### src/rtl/v_hier_pkg.sv
// Shared types and helpers for the v_hier driver slice.
// Holds the driver state enum, default sizes and the signature rotate.
package v_hier_pkg;

  typedef enum logic [1:0] {
    IDLE,
    DRIVE,
    DRAIN,
    FIN
  } state_e;

  localparam int WIDTH_DEF   = 4;
  localparam int LATENCY_DEF = 2;
  localparam int CNT_W_DEF   = 8;
  localparam int SIG_W_DEF   = 8;

  // Rotate left by one within the low w bits (w <= 64).
  function automatic logic [63:0] rotl1(
    input logic [63:0] v,
    input int          w
  );
    logic [63:0] mask;
    mask = (w >= 64) ? '1 : ((64'd1 << w) - 64'd1);
    return ((v << 1) | (v >> (w - 1))) & mask;
  endfunction

endpackage

### src/rtl/v_hier_dly.sv
// Valid shift pipe matching the sub-block latency.
// pend_o flags valids still in flight behind the output stage.
module v_hier_dly #(
  parameter int DEPTH = 2
) (
  input  logic clk,
  input  logic reset_l,
  input  logic in_i,
  output logic out_o,
  output logic pend_o
);

  logic [DEPTH-1:0] pipe_q;

  generate
    if (DEPTH == 1) begin : g_one
      always_ff @(posedge clk or negedge reset_l) begin
        if (!reset_l) begin
          pipe_q <= '0;
        end else begin
          pipe_q <= in_i;
        end
      end
      assign pend_o = 1'b0;
    end else begin : g_many
      always_ff @(posedge clk or negedge reset_l) begin
        if (!reset_l) begin
          pipe_q <= '0;
        end else begin
          pipe_q <= {pipe_q[DEPTH-2:0], in_i};
        end
      end
      assign pend_o = |pipe_q[DEPTH-2:0];
    end
  endgenerate

  assign out_o = pipe_q[DEPTH-1];

endmodule

### src/rtl/v_hier_drv.sv
// Burst driver for v_hier_sub: drives avec, captures qvec after
// LATENCY cycles and folds responses into a rotating signature.
module v_hier_drv
  import v_hier_pkg::*;
#(
  parameter int WIDTH   = WIDTH_DEF,
  parameter int LATENCY = LATENCY_DEF,
  parameter int CNT_W   = CNT_W_DEF,
  parameter int SIG_W   = SIG_W_DEF
) (
  input  logic             clk,
  input  logic             reset_l,
  input  logic             start,
  input  logic [WIDTH-1:0] seed,
  input  logic [CNT_W-1:0] count,
  output logic [WIDTH-1:0] avec,
  input  logic [WIDTH-1:0] qvec,
  output logic             busy,
  output logic             done,
  output logic [SIG_W-1:0] sig,
  output logic [CNT_W-1:0] rcount
);

  localparam logic [CNT_W-1:0] CNT_MAX = '1;
  localparam logic [CNT_W-1:0] CNT_ONE = CNT_W'(1);

  state_e           state_q, state_d;
  logic [WIDTH-1:0] avec_q, avec_d;
  logic [CNT_W-1:0] rem_q, rem_d;
  logic [SIG_W-1:0] sig_q, sig_d;
  logic [CNT_W-1:0] rcnt_q, rcnt_d;
  logic [SIG_W-1:0] sig_rot;
  logic             push, vout, pend;

  assign push = (state_q == DRIVE);

  v_hier_dly #(
    .DEPTH (LATENCY)
  ) u_dly (
    .clk     (clk),
    .reset_l (reset_l),
    .in_i    (push),
    .out_o   (vout),
    .pend_o  (pend)
  );

  assign sig_rot = SIG_W'(rotl1(64'(sig_q), SIG_W));

  always_comb begin
    state_d = state_q;
    avec_d  = avec_q;
    rem_d   = rem_q;
    sig_d   = sig_q;
    rcnt_d  = rcnt_q;
    if (vout) begin
      sig_d  = sig_rot ^ SIG_W'(qvec);
      rcnt_d = (rcnt_q == CNT_MAX) ? rcnt_q : rcnt_q + 1'b1;
    end
    unique case (state_q)
      IDLE: begin
        if (start) begin
          sig_d  = '0;
          rcnt_d = '0;
          if (count != '0) begin
            state_d = DRIVE;
            avec_d  = seed;
            rem_d   = count;
          end else begin
            state_d = FIN;
          end
        end
      end
      DRIVE: begin
        if (rem_q == CNT_ONE) begin
          state_d = DRAIN;
        end else begin
          rem_d  = rem_q - 1'b1;
          avec_d = avec_q + 1'b1;
        end
      end
      // Leave once only the output stage (if anything) remains.
      DRAIN: begin
        if (!pend) state_d = FIN;
      end
      FIN: begin
        state_d = IDLE;
      end
      default: begin
        state_d = IDLE;
      end
    endcase
  end

  always_ff @(posedge clk or negedge reset_l) begin
    if (!reset_l) begin
      state_q <= IDLE;
      avec_q  <= '0;
      rem_q   <= '0;
      sig_q   <= '0;
      rcnt_q  <= '0;
    end else begin
      state_q <= state_d;
      avec_q  <= avec_d;
      rem_q   <= rem_d;
      sig_q   <= sig_d;
      rcnt_q  <= rcnt_d;
    end
  end

  assign avec   = avec_q;
  assign busy   = (state_q == DRIVE) || (state_q == DRAIN);
  assign done   = (state_q == FIN);
  assign sig    = sig_q;
  assign rcount = rcnt_q;

endmodule
### config.mk
export PLATFORM = ihp-sg13g2
export DESIGN_NAME = v_hier_drv
export DESIGN_NICKNAME = d
export VERILOG_FILES = /design/src/rtl/v_hier_pkg.sv /design/src/rtl/v_hier_dly.sv /design/src/rtl/v_hier_drv.sv
export SDC_FILE = /design/constraint.sdc
export NUM_CORES = 1
export LEC_CHECK = 0
export BUFFER_PORTS_ARGS = -buffer_cell sg13g2_buf_1
export CAP_MARGIN = 20
export CORE_AREA = 35 35 136 139
export DETAILED_ROUTE_END_ITERATION = 16
export DIE_AREA = 0 0 171 174
export PLACE_DENSITY_LB_ADDON = 0.25
export REMOVE_ABC_BUFFERS = 1
export SYNTH_ARGS = -nofsm -noshare
export SYNTH_HDL_FRONTEND = slang
export SYNTH_SLANG_ARGS = --single-unit
### constraint.sdc
create_clock -name clk -period 1.44 [get_ports clk]
set_input_delay 0.144 -clock clk [delete_from_list [all_inputs] [get_ports clk]]
set_output_delay 0.144 -clock clk [all_outputs]
set_load 0.005 [all_outputs]
==> out/metrics.yaml, run 1 <==
power_and_ir_drop:
  p_seq_share_pct: 57.3
  ir_drop_mv: 10.2
  pwr-share-comb_pct: 30.1
  internal_power_mw: 2.40
  power_mw: 3.42
  power.share.clock_pct: 12.6
  swShare_pct: 29.7
  p_leak_nw: 414
  switchingPower_mw: 1.02
  p_per_area_nw_per_um2: 988
global_route:
  grt_pass1_wl_mm: 9.97
  antenna_found_initial: 0
  first_global_vias: 1480
  grt.total_usage_pct: 3.08
  overflow: 0
  grt_max_degree: 9
sta:
  setup_viol: 0
  finClkSkew_ns: 0.00326
  fmax_ghz: 0.771
  hold_viol: 0
  drv_fanout: 0
  worst_hold_slack_ns: 0.0975
  slew_violations: 0
  period_needed_ns: 1.30
  grt_setup_unrepaired: "no"
  max_slew_margin_pct: 90.0
  fin_crit_sh_pct: 90.1
  tightest_slew_ns: 0.250
layout:
  nFillCells: 659
  drive_gt1_share_pct: 4.60
  finalNetCount: 260
  diodes: 0
  syn_to_final_growth_pct: 15.6
die:
  start_util_pct: 30.2
  fp-row-count: 26
  fp.dieW_um: 171
  tap_cells: 0
  ioPinCount: 41
  core_area_um2: 9910
  die_height_um: 174
  dieArea_um2: 29800
cts:
  cts_tree: "built"
  h-tree-depth: 3
  cts-resized-gates: 0
  clk_latency_ns: 0.22
  path_clk_slew_ns: 0.04
  clkSinkCount: 32
  numCtsBuffers: 9
  cts_hold_repair.buffers: 0
  cts_buffer_depth: 2
  cts-root-buf: "buf_4"
  cts_setup_buffers: 0
critical_path:
  crit_fanout: 7
  arrival_ns: 1.39
  slowest_stage: "dfrbpq_1"
  critPathKind: "flip-flop to flip-flop"
  crit_chain: "nor4_2, nand4_1, a22oi_1, buf_1, o21ai_1, o21ai_1"
  critPathCaptureType: "flip-flop"
  cp_common_cell: "o21ai_1"
  cp-start-kind: "flip-flop"
  cpPeakStageDelay_ns: 0.22
  required_ns: 1.53
job:
  cap_viol_max_count: 0
placement:
  dp_hpwl_mm: 5.36
  gp_congestion: 0.519
  port_buffers: 40
synth:
  synth_seq_cells: 32
  synth.most_common_cell: "dfrbpq_1"
  yosysTopAreaCellShare_pct: 52.4
  yosys-top-cells-area: "dfrbpq_1 (52%), o21ai_1 (6.7%), a21oi_1 (6.1%)"
  synth.largest_area_cell: "dfrbpq_1"
  synth_commonest_cells: "dfrbpq_1 (32), nor2_1 (22), o21ai_1 (22)"
  seq_area_frac_synth_pct: 52.4
  synthFlopType: "dfrbpq_1"
  synth_area_um2: 2990
  synth_cells: 183
  synth.distinct_cells: 24
  syn_area_per_cell_um2: 16.3
  ys_warn_count: 1
drt:
  wl_metal4_um: 26
  wl_metal2_mm: 3.25
  drtIter0Drc: 54
  num_vias: 1429
  ant_nets: 0
  via_per_inst: 5.98
  drcViolationCount: 0
  drtPass1Iterations: 4
  metal3_length_mm: 3.43
  wire_per_inst_um: 28.1
  routed_wl_mm: 6.71
hold_path:
  min_path_type: "input pin to flip-flop"
run_status:
  outcome: "finished, final reports clean"
[cells in the final DEF (no fill, tap or decap), types with 3 or more instances in the layout]
cell type	count
a21oi_1	20
a221oi_1	8
a22oi_1	3
and2_1	10
and4_1	3
buf_1	58
buf_4	9
dfrbpq_1	32
inv_1	8
nand2_1	6
nand2b_1	3
nand3_1	5
nand4_1	5
nor2_1	22
nor2b_1	4
nor3_1	6
nor4_1	4
o21ai_1	22
xnor2_1	6
[per-layer routing]
layer   global-route usage, %  part of all wire (%)
Metal2                   6.27                    48
Metal3                   6.03                    51
Metal4                      0                  0.39
Metal5                      0                     0
[sequential cells by signal (all words and copies together) (netlist names)]
name          count
state_q           2
rem_q             8
sig               8
avec              4
rcount            8
u_dly.pipe_q      2
[worst max-delay path: cells and delay by family (launching register included)]
kind                   cells  cell delay (ns)
AO/OA/AOI/OAI              3             0.37
flip-flops                 1             0.22
buffers and inverters      1             0.20
AND/OR/NAND/NOR            2             0.38
[final timing paths]
kind                            startpoint               to  slack [ns]  cells after the start
setup / recovery                  rem_q[4]         rem_q[1]        0.14                      6
hold / removal                     seed[0]          avec[0]         0.1                      3
setup reg to reg                  rem_q[4]         rem_q[1]        0.14                      6
hold reg to reg            u_dly.pipe_q[0]  u_dly.pipe_q[1]        0.21                      0
max in group asynchronous          reset_l          avec[1]        0.88                      2
min in group asynchronous          reset_l        rcount[5]        0.25                      1
[cell families (layout without fill, tap and decap cells)]
logic type      after synthesis  count (layout)  synth area share (%)
compound gates               53              53                  17.7
simple gates                 71              71                  21.6
xor+xnor                      7               7                  3.40
buf+inv                      19              75                  4.31
flops                        32              32                  52.4
mux                           1               1                 0.606
[area by class of cell]
cell class | instances | area [um2] | share of cell area, %
inverter | 8 | 43.5 | 1.26
sequential | 32 | 1570 | 45.3
multi-input combinational | 132 | 1300 | 37.5
clock buffer | 9 | 131 | 3.78
timing repair buffer | 58 | 421 | 12.2
[per-stage QoR]
stage                     cell area, um2  worst slack (ns)  cells  utilization (%)  TNS [ns]
after floorplan                     2910            -0.252    172                -     -2.13
after global placement              3330             0.189    230             33.6         0
after detailed placement            3330             0.146    230             33.6         0
after CTS                           3460             0.132    239             34.9         0
after global routing                3460            0.0212    239             34.9         0
final                               3460             0.143    239             34.9         0
[power groups by stage]
| stage | clock, mW | combinational (mW) | sequential [mW] |
|---|---|---|---|
| 5_1_grt | 0.480 | 1.19 | 2.00 |
| 2_1_floorplan | 0 | 0.625 | 1.94 |
| 6_report | 0.431 | 1.03 | 1.96 |
| 3_3_place_gp | 0 | 1.06 | 1.97 |
| 4_1_cts | 0.446 | 1.07 | 1.96 |
| 3_5_place_dp | 0 | 1.06 | 1.97 |
(Power assumes the default switching activity.)
==> run 2, diff against run 1 <==
Settings changed: BUFFER_PORTS_ARGS -buffer_cell sg13g2_buf_1 to default, DONT_BUFFER_PORTS from default to 1.
==> out/metrics.yaml, run 2 (synthesis gave the netlist of run 1 again) <==
cts:
  cts_setup_buffers: 0  # unchanged
  cts_tree: "built"  # unchanged
  h-tree-depth: 3  # unchanged
  cts-root-buf: "buf_4"  # unchanged
  cts_buffer_depth: 2  # unchanged
  clkSinkCount: 32  # unchanged
  cts-resized-gates: 0  # unchanged
  numCtsBuffers: 9  # unchanged
  clk_latency_ns: 0.22  # about the same
  cts_hold_repair.buffers: 1  # was 0
  path_clk_slew_ns: 0.04  # about the same
layout:
  syn_to_final_growth_pct: 5.52  # was 15.6%
  nFillCells: 662  # was 659
  layout_commonest_cell: "dfrbpq_1"  # was buf_1
  multi_input_area_um2: 1300  # unchanged
  final-seq-area_um2: 1570  # unchanged
  diodes: 0  # unchanged
  final_cells: 195  # was 239
  layout_common_cells: "dfrbpq_1 (32), nor2_1 (22), o21ai_1 (22)"  # was buf_1 (58), dfrbpq_1 (32), nor2_1 (22), o21ai_1 (22), a21oi_1 (20)
  drive_gt1_share_pct: 5.64  # was 4.60%
  finish.utilization_pct: 31.9  # was 34.9%
  finalNetCount: 216  # was 260
die:
  fp.dieW_um: 171  # unchanged
  start_util_pct: 30.2  # unchanged
  core_area_um2: 9910  # unchanged
  fp-row-count: 26  # unchanged
  tap_cells: 0  # unchanged
  ioPinCount: 41  # unchanged
  dieArea_um2: 29800  # unchanged
  die_height_um: 174  # unchanged
critical_path:
  cp-start-kind: "flip-flop"  # unchanged
  arrival_ns: 1.42  # was 1.39 ns
  critPathLaunch: "rem_q[4]"  # unchanged
  crit_fanout: 7  # unchanged
  critPathKind: "flip-flop to flip-flop"  # unchanged
  required_ns: 1.55  # was 1.53 ns
  critPathCaptureType: "flip-flop"  # unchanged
  regToRegStartpoint: "rem_q[4]"  # unchanged
sta:
  worst_hold_slack_ns: 0.0240  # was 0.0975 ns
  max_slew_margin_pct: 91.3  # was 90.0%
  hold_viol: 0  # unchanged
  drv_fanout: 0  # unchanged
  finClkSkew_ns: 0.00383  # was 0.00326 ns
  fin_tns_setup_ns: 0  # unchanged
  tightest_slew_ns: 0.217  # was 0.250 ns
  fmax_ghz: 0.764  # was 0.771 GHz
  setup_viol: 0  # unchanged
  slew_violations: 0  # unchanged
  grt_setup_unrepaired: "no"  # unchanged
  period_needed_ns: 1.31  # was 1.30 ns
  fin_crit_sh_pct: 91.0  # was 90.1%
placement:
  placedCellCount: 184  # was 230
  gp_congestion: 0.511  # was 0.519
  port_buffers: 0  # was 40
  dp_hpwl_mm: 5.08  # was 5.36 mm
drt:
  drtIter0Drc: 72  # was 54
  num_vias: 1306  # was 1429
  ant_nets: 0  # unchanged
  drcViolationCount: 0  # unchanged
  wire_per_inst_um: 34.2  # was 28.1 um
  via_per_inst: 6.70  # was 5.98
  drtPass1Iterations: 4  # unchanged
  routed_wl_mm: 6.67  # was 6.71 mm
global_route:
  grt_max_degree: 33  # was 9
  grt_pass1_wl_mm: 9.53  # was 9.97 mm
  first_global_vias: 1327  # was 1480
  antenna_found_initial: 0  # unchanged
  grt.total_usage_pct: 3.05  # was 3.08%
  overflow: 0  # unchanged
power_and_ir_drop:
  power_mw: 3.32  # was 3.42 mW
  p_per_area_nw_per_um2: 1050  # was 988 nW/um2
  ir_drop_mv: 7.02  # was 10.2 mV
  p_leak_nw: 432  # was 414 nW
job:
  cap_viol_max_count: 0  # unchanged
run_status:
  outcome: "finished, final reports clean"  # unchanged
hold_path:
  min_path_type: "input pin to async pin"  # was input pin to flip-flop
[run 2: final cells by class]
cell class | count | share of cell area [%]
flip-flops and latches | 32 | 49.7
multi-input cells | 132 | 41.0
clock buffers | 9 | 4.14
repair buffers | 14 | 3.79
inverters | 8 | 1.38
[run 2: worst paths after layout]
| check | to | slack [ns] | cells past startpoint |
|---|---|---|---|
| max in group asynchronous | rcount[5] | 1.38 | 0 |
| setup reg to reg | avec[0] | 0.13 | 6 |
| hold reg to reg | u_dly.pipe_q[1] | 0.21 | 0 |
| hold / removal | avec[2] | 0.02 | 0 |
| min in group clk | avec[0] | 0.03 | 2 |
| setup / recovery | avec[0] | 0.13 | 6 |
[run 2: metal layers]
layer   share of wire, %  routed length (um)  track usage (%)  up-vias
Metal3                52                3440             5.74        4
Metal1                 -                   -                -      707
Metal5                 0                   0                0        -
Metal4             0.090                   6                0        0
Metal2                48                3220             6.50      595
[run 2: metrics by stage]
step	cell area [um2]	worst slack, ns
4_1_cts	3140	0.126
3_5_place_dp	2990	0.138
3_3_place_gp	2990	0.159
6_report	3160	0.130
2_1_floorplan	2910	-0.252
5_1_grt	3160	0.0327
[run 2: power breakdown]
part | internal (mW) | switching [mW]
sequential | 1.73 | 0.275
combinational | 0.370 | 0.507
clock | 0.228 | 0.210
[run 2: critical path, cell delays in order, from the launching register on]
cell and delay (ns):
dfrbpq_1 0.22, nor4_2 0.17, nand4_1 0.20, a22oi_1 0.17, buf_1 0.18, mux2_1 0.19
nand2b_1 0.07
==> run 3, diff against run 2 <==
Settings changed: CELL_PAD_IN_SITES_DETAIL_PLACEMENT from default to 1, CELL_PAD_IN_SITES_GLOBAL_PLACEMENT from default to 1, CORE_AREA 35 35 136 139 to 35 35 118 121, DIE_AREA 0 0 171 174 to 0 0 153 156, SYNTH_HIERARCHICAL from default to 1.
==> out/metrics.yaml, run 3 <==
global_route:
  first_global_vias: 1472  # was 1327
  grt_max_degree: 33  # unchanged
  overflow: 0  # unchanged
  grt.total_usage_pct: 4.06  # was 3.05%
  antenna_found_initial: 0  # unchanged
  grt_pass1_wl_mm: 10.7  # was 9.53 mm
layout:
  syn_to_final_growth_pct: 2.29  # was 5.52%
  nFillCells: 474  # was 662
  fin_area_um2: 3240  # was 3160 um2
  finalNetCount: 231  # was 216
  drive_gt1_share_pct: 7.62  # was 5.64%
  layout_common_cells: "dfrbpq_1 (32), o21ai_1 (26), nor2_1 (24)"  # was dfrbpq_1 (32), nor2_1 (22), o21ai_1 (22)
  layout_commonest_cell: "dfrbpq_1"  # unchanged
  diodes: 0  # unchanged
placement:
  place_area_um2: 3110  # was 2990 um2
  gp_congestion: 0.528  # was 0.511
  dp_hpwl_mm: 5.40  # was 5.08 mm
  port_buffers: 0  # unchanged
  dp_slack_ns: 0.180  # was 0.138 ns
synth:
  synth_cells: 196  # was 183
  synth.most_common_cell: "dfrbpq_1"  # unchanged
  synth_area_um2: 3170  # was 2990 um2
  synthFlopType: "dfrbpq_1"  # unchanged
  yosys-top-cells-area: "dfrbpq_1 (49%), o21ai_1 (7.4%), a21oi_1 (5.7%)"  # was dfrbpq_1 (52%), o21ai_1 (6.7%), a21oi_1 (6.1%)
  syn_area_per_cell_um2: 16.2  # was 16.3 um2
  yosysTopAreaCellShare_pct: 49.5  # was 52.4%
  synth_commonest_cells: "dfrbpq_1 (32), o21ai_1 (26), nor2_1 (24)"  # was dfrbpq_1 (32), nor2_1 (22), o21ai_1 (22)
  synth.distinct_cells: 29  # was 24
  synth_seq_cells: 32  # unchanged
  ys_warn_count: 4  # was 1
  seq_area_frac_synth_pct: 49.5  # was 52.4%
  synth.largest_area_cell: "dfrbpq_1"  # unchanged
hold_path:
  min_path_type: "input pin to async pin"  # unchanged
critical_path:
  critPathKind: "flip-flop to flip-flop"  # unchanged
  crit_fanout: 8  # was 7
  crit_chain: "nor4_2, nand4_1, a22oi_1, buf_1, buf_1, o21ai_1"  # was nor4_2, nand4_1, a22oi_1, buf_1, mux2_1, nand2b_1
  reg2reg_slack_ns: 0.14  # was 0.13 ns
  arrival_ns: 1.40  # was 1.42 ns
  required_ns: 1.54  # was 1.55 ns
  slowest_stage: "dfrbpq_1"  # unchanged
  critPathCaptureType: "flip-flop"  # unchanged
  cp-start-kind: "flip-flop"  # unchanged
  cp_common_cell: "buf_1"
  cpPeakStageDelay_ns: 0.22  # about the same
die:
  die_height_um: 156  # was 174 um
  dieArea_um2: 23900  # was 29800 um2
  fp-row-count: 22  # was 26
  fp.dieW_um: 153  # was 171 um
  tap_cells: 0  # unchanged
  ioPinCount: 41  # unchanged
  start_util_pct: 46.1  # was 30.2%
  core_area_um2: 6870  # was 9910 um2
drt:
  via_per_inst: 6.69  # was 6.70
  ant_nets: 0  # unchanged
  drcViolationCount: 0  # unchanged
  wire_per_inst_um: 33.5  # was 34.2 um
  drtIter0Drc: 56  # was 72
  num_vias: 1405  # was 1306
  drtPass1Iterations: 3  # was 4
  routed_wl_mm: 7.03  # was 6.67 mm
cts:
  numCtsBuffers: 9  # unchanged
  clk_latency_ns: 0.22  # about the same
  cts_tree: "built"  # unchanged
  path_clk_slew_ns: 0.04  # about the same
  cts_buffer_depth: 2  # unchanged
  cts_setup_buffers: 0  # unchanged
  cts-root-buf: "buf_4"  # unchanged
  clkSinkCount: 32  # unchanged
  cts_hold_repair.buffers: 0  # was 1
  cts-resized-gates: 0  # unchanged
  h-tree-depth: 3  # unchanged
sta:
  worst_hold_slack_ns: 0.0215  # was 0.0240 ns
  tightest_slew_ns: 0.421  # was 0.217 ns
  max_slew_margin_pct: 83.2  # was 91.3%
  slew_violations: 0  # unchanged
  fin_ws_ns: 0.142  # was 0.130 ns
  fin_crit_sh_pct: 90.2  # was 91.0%
  finClkSkew_ns: 0.00370  # was 0.00383 ns
  fmax_ghz: 0.770  # was 0.764 GHz
  drv_fanout: 0  # unchanged
  fin_tns_setup_ns: 0  # unchanged
  period_needed_ns: 1.30  # was 1.31 ns
  hold_viol: 0  # unchanged
  grt_setup_unrepaired: "no"  # unchanged
  setup_viol: 0  # unchanged
power_and_ir_drop:
  ir_drop_mv: 6.32  # was 7.02 mV
  p_leak_nw: 220  # was 432 nW
  power_mw: 3.40  # was 3.32 mW
  p_per_area_nw_per_um2: 1050  # about the same
job:
  cap_viol_max_count: 0  # unchanged
run_status:
  outcome: "finished, final reports clean"  # unchanged
==> run 3: cell count changes in the layout (fill, tap and decap cells not counted), sizes merged, moves of 3 or more <==
cell,previous run,this run
buf,21,24
nor2b,4,7
o21ai,22,26
nand2b,3,7
nand2,6,10
a221oi,8,0
==> run 3: worst max-delay path: cells and delay by family, from the launching register on <==
family / cells / cell delay [ns]
buf+inv: 2 / 0.34
compound gates: 2 / 0.23
flops: 1 / 0.22
simple gates: 2 / 0.39
==> run 3: metrics by stage <==
stage	std cells	utilization, %
floorplan	186	-
global placement	201	45.3
detailed placement	201	45.3
CTS	210	47.2
global route	210	47.2
finish	210	47.2
==> run 3: metal layers <==
layer,track usage [%],routed length (um)
Metal5,0,0
Metal3,5.80,2770
Metal4,0,18
Metal2,11.0,4240
==> run 3: cell families after synthesis <==
group | synth area share, %
flip-flops | 49.5
buffers and inverters | 6.82
AO/OA/AOI/OAI | 15.9
XOR/XNOR | 2.75
multiplexers | 1.15
AND/OR/NAND/NOR | 23.9
==> run 3: final timing paths <==
check / start / to / cells past startpoint
min in group clk: seed[0] / avec[0] / 2
worst min-delay path: reset_l / rem_q[1] / 0
worst max register to register: rem_q[2] / avec[3] / 6
worst max-delay path: rem_q[2] / avec[3] / 6
max in group asynchronous: reset_l / rcount[5] / 0
worst min register to register: u_dly/pipe_q[0] / u_dly/pipe_q[1] / 0
==> run 3: area by class of cell <==
class	count	area (um2)	area share, %
Inverter	9	49.0	1.51
Sequential cell	32	1570	48.4
Clock buffer	9	131	4.03
Multi-Input combinational cell	145	1380	42.7
Timing Repair Buffer	15	109	3.36
==> run 3: report_power, final <==
group	internal, mW	total (mW)	switching (mW)
clock network	0.228	0.429	0.201
logic	0.388	0.946	0.558
registers	1.74	2.03	0.289
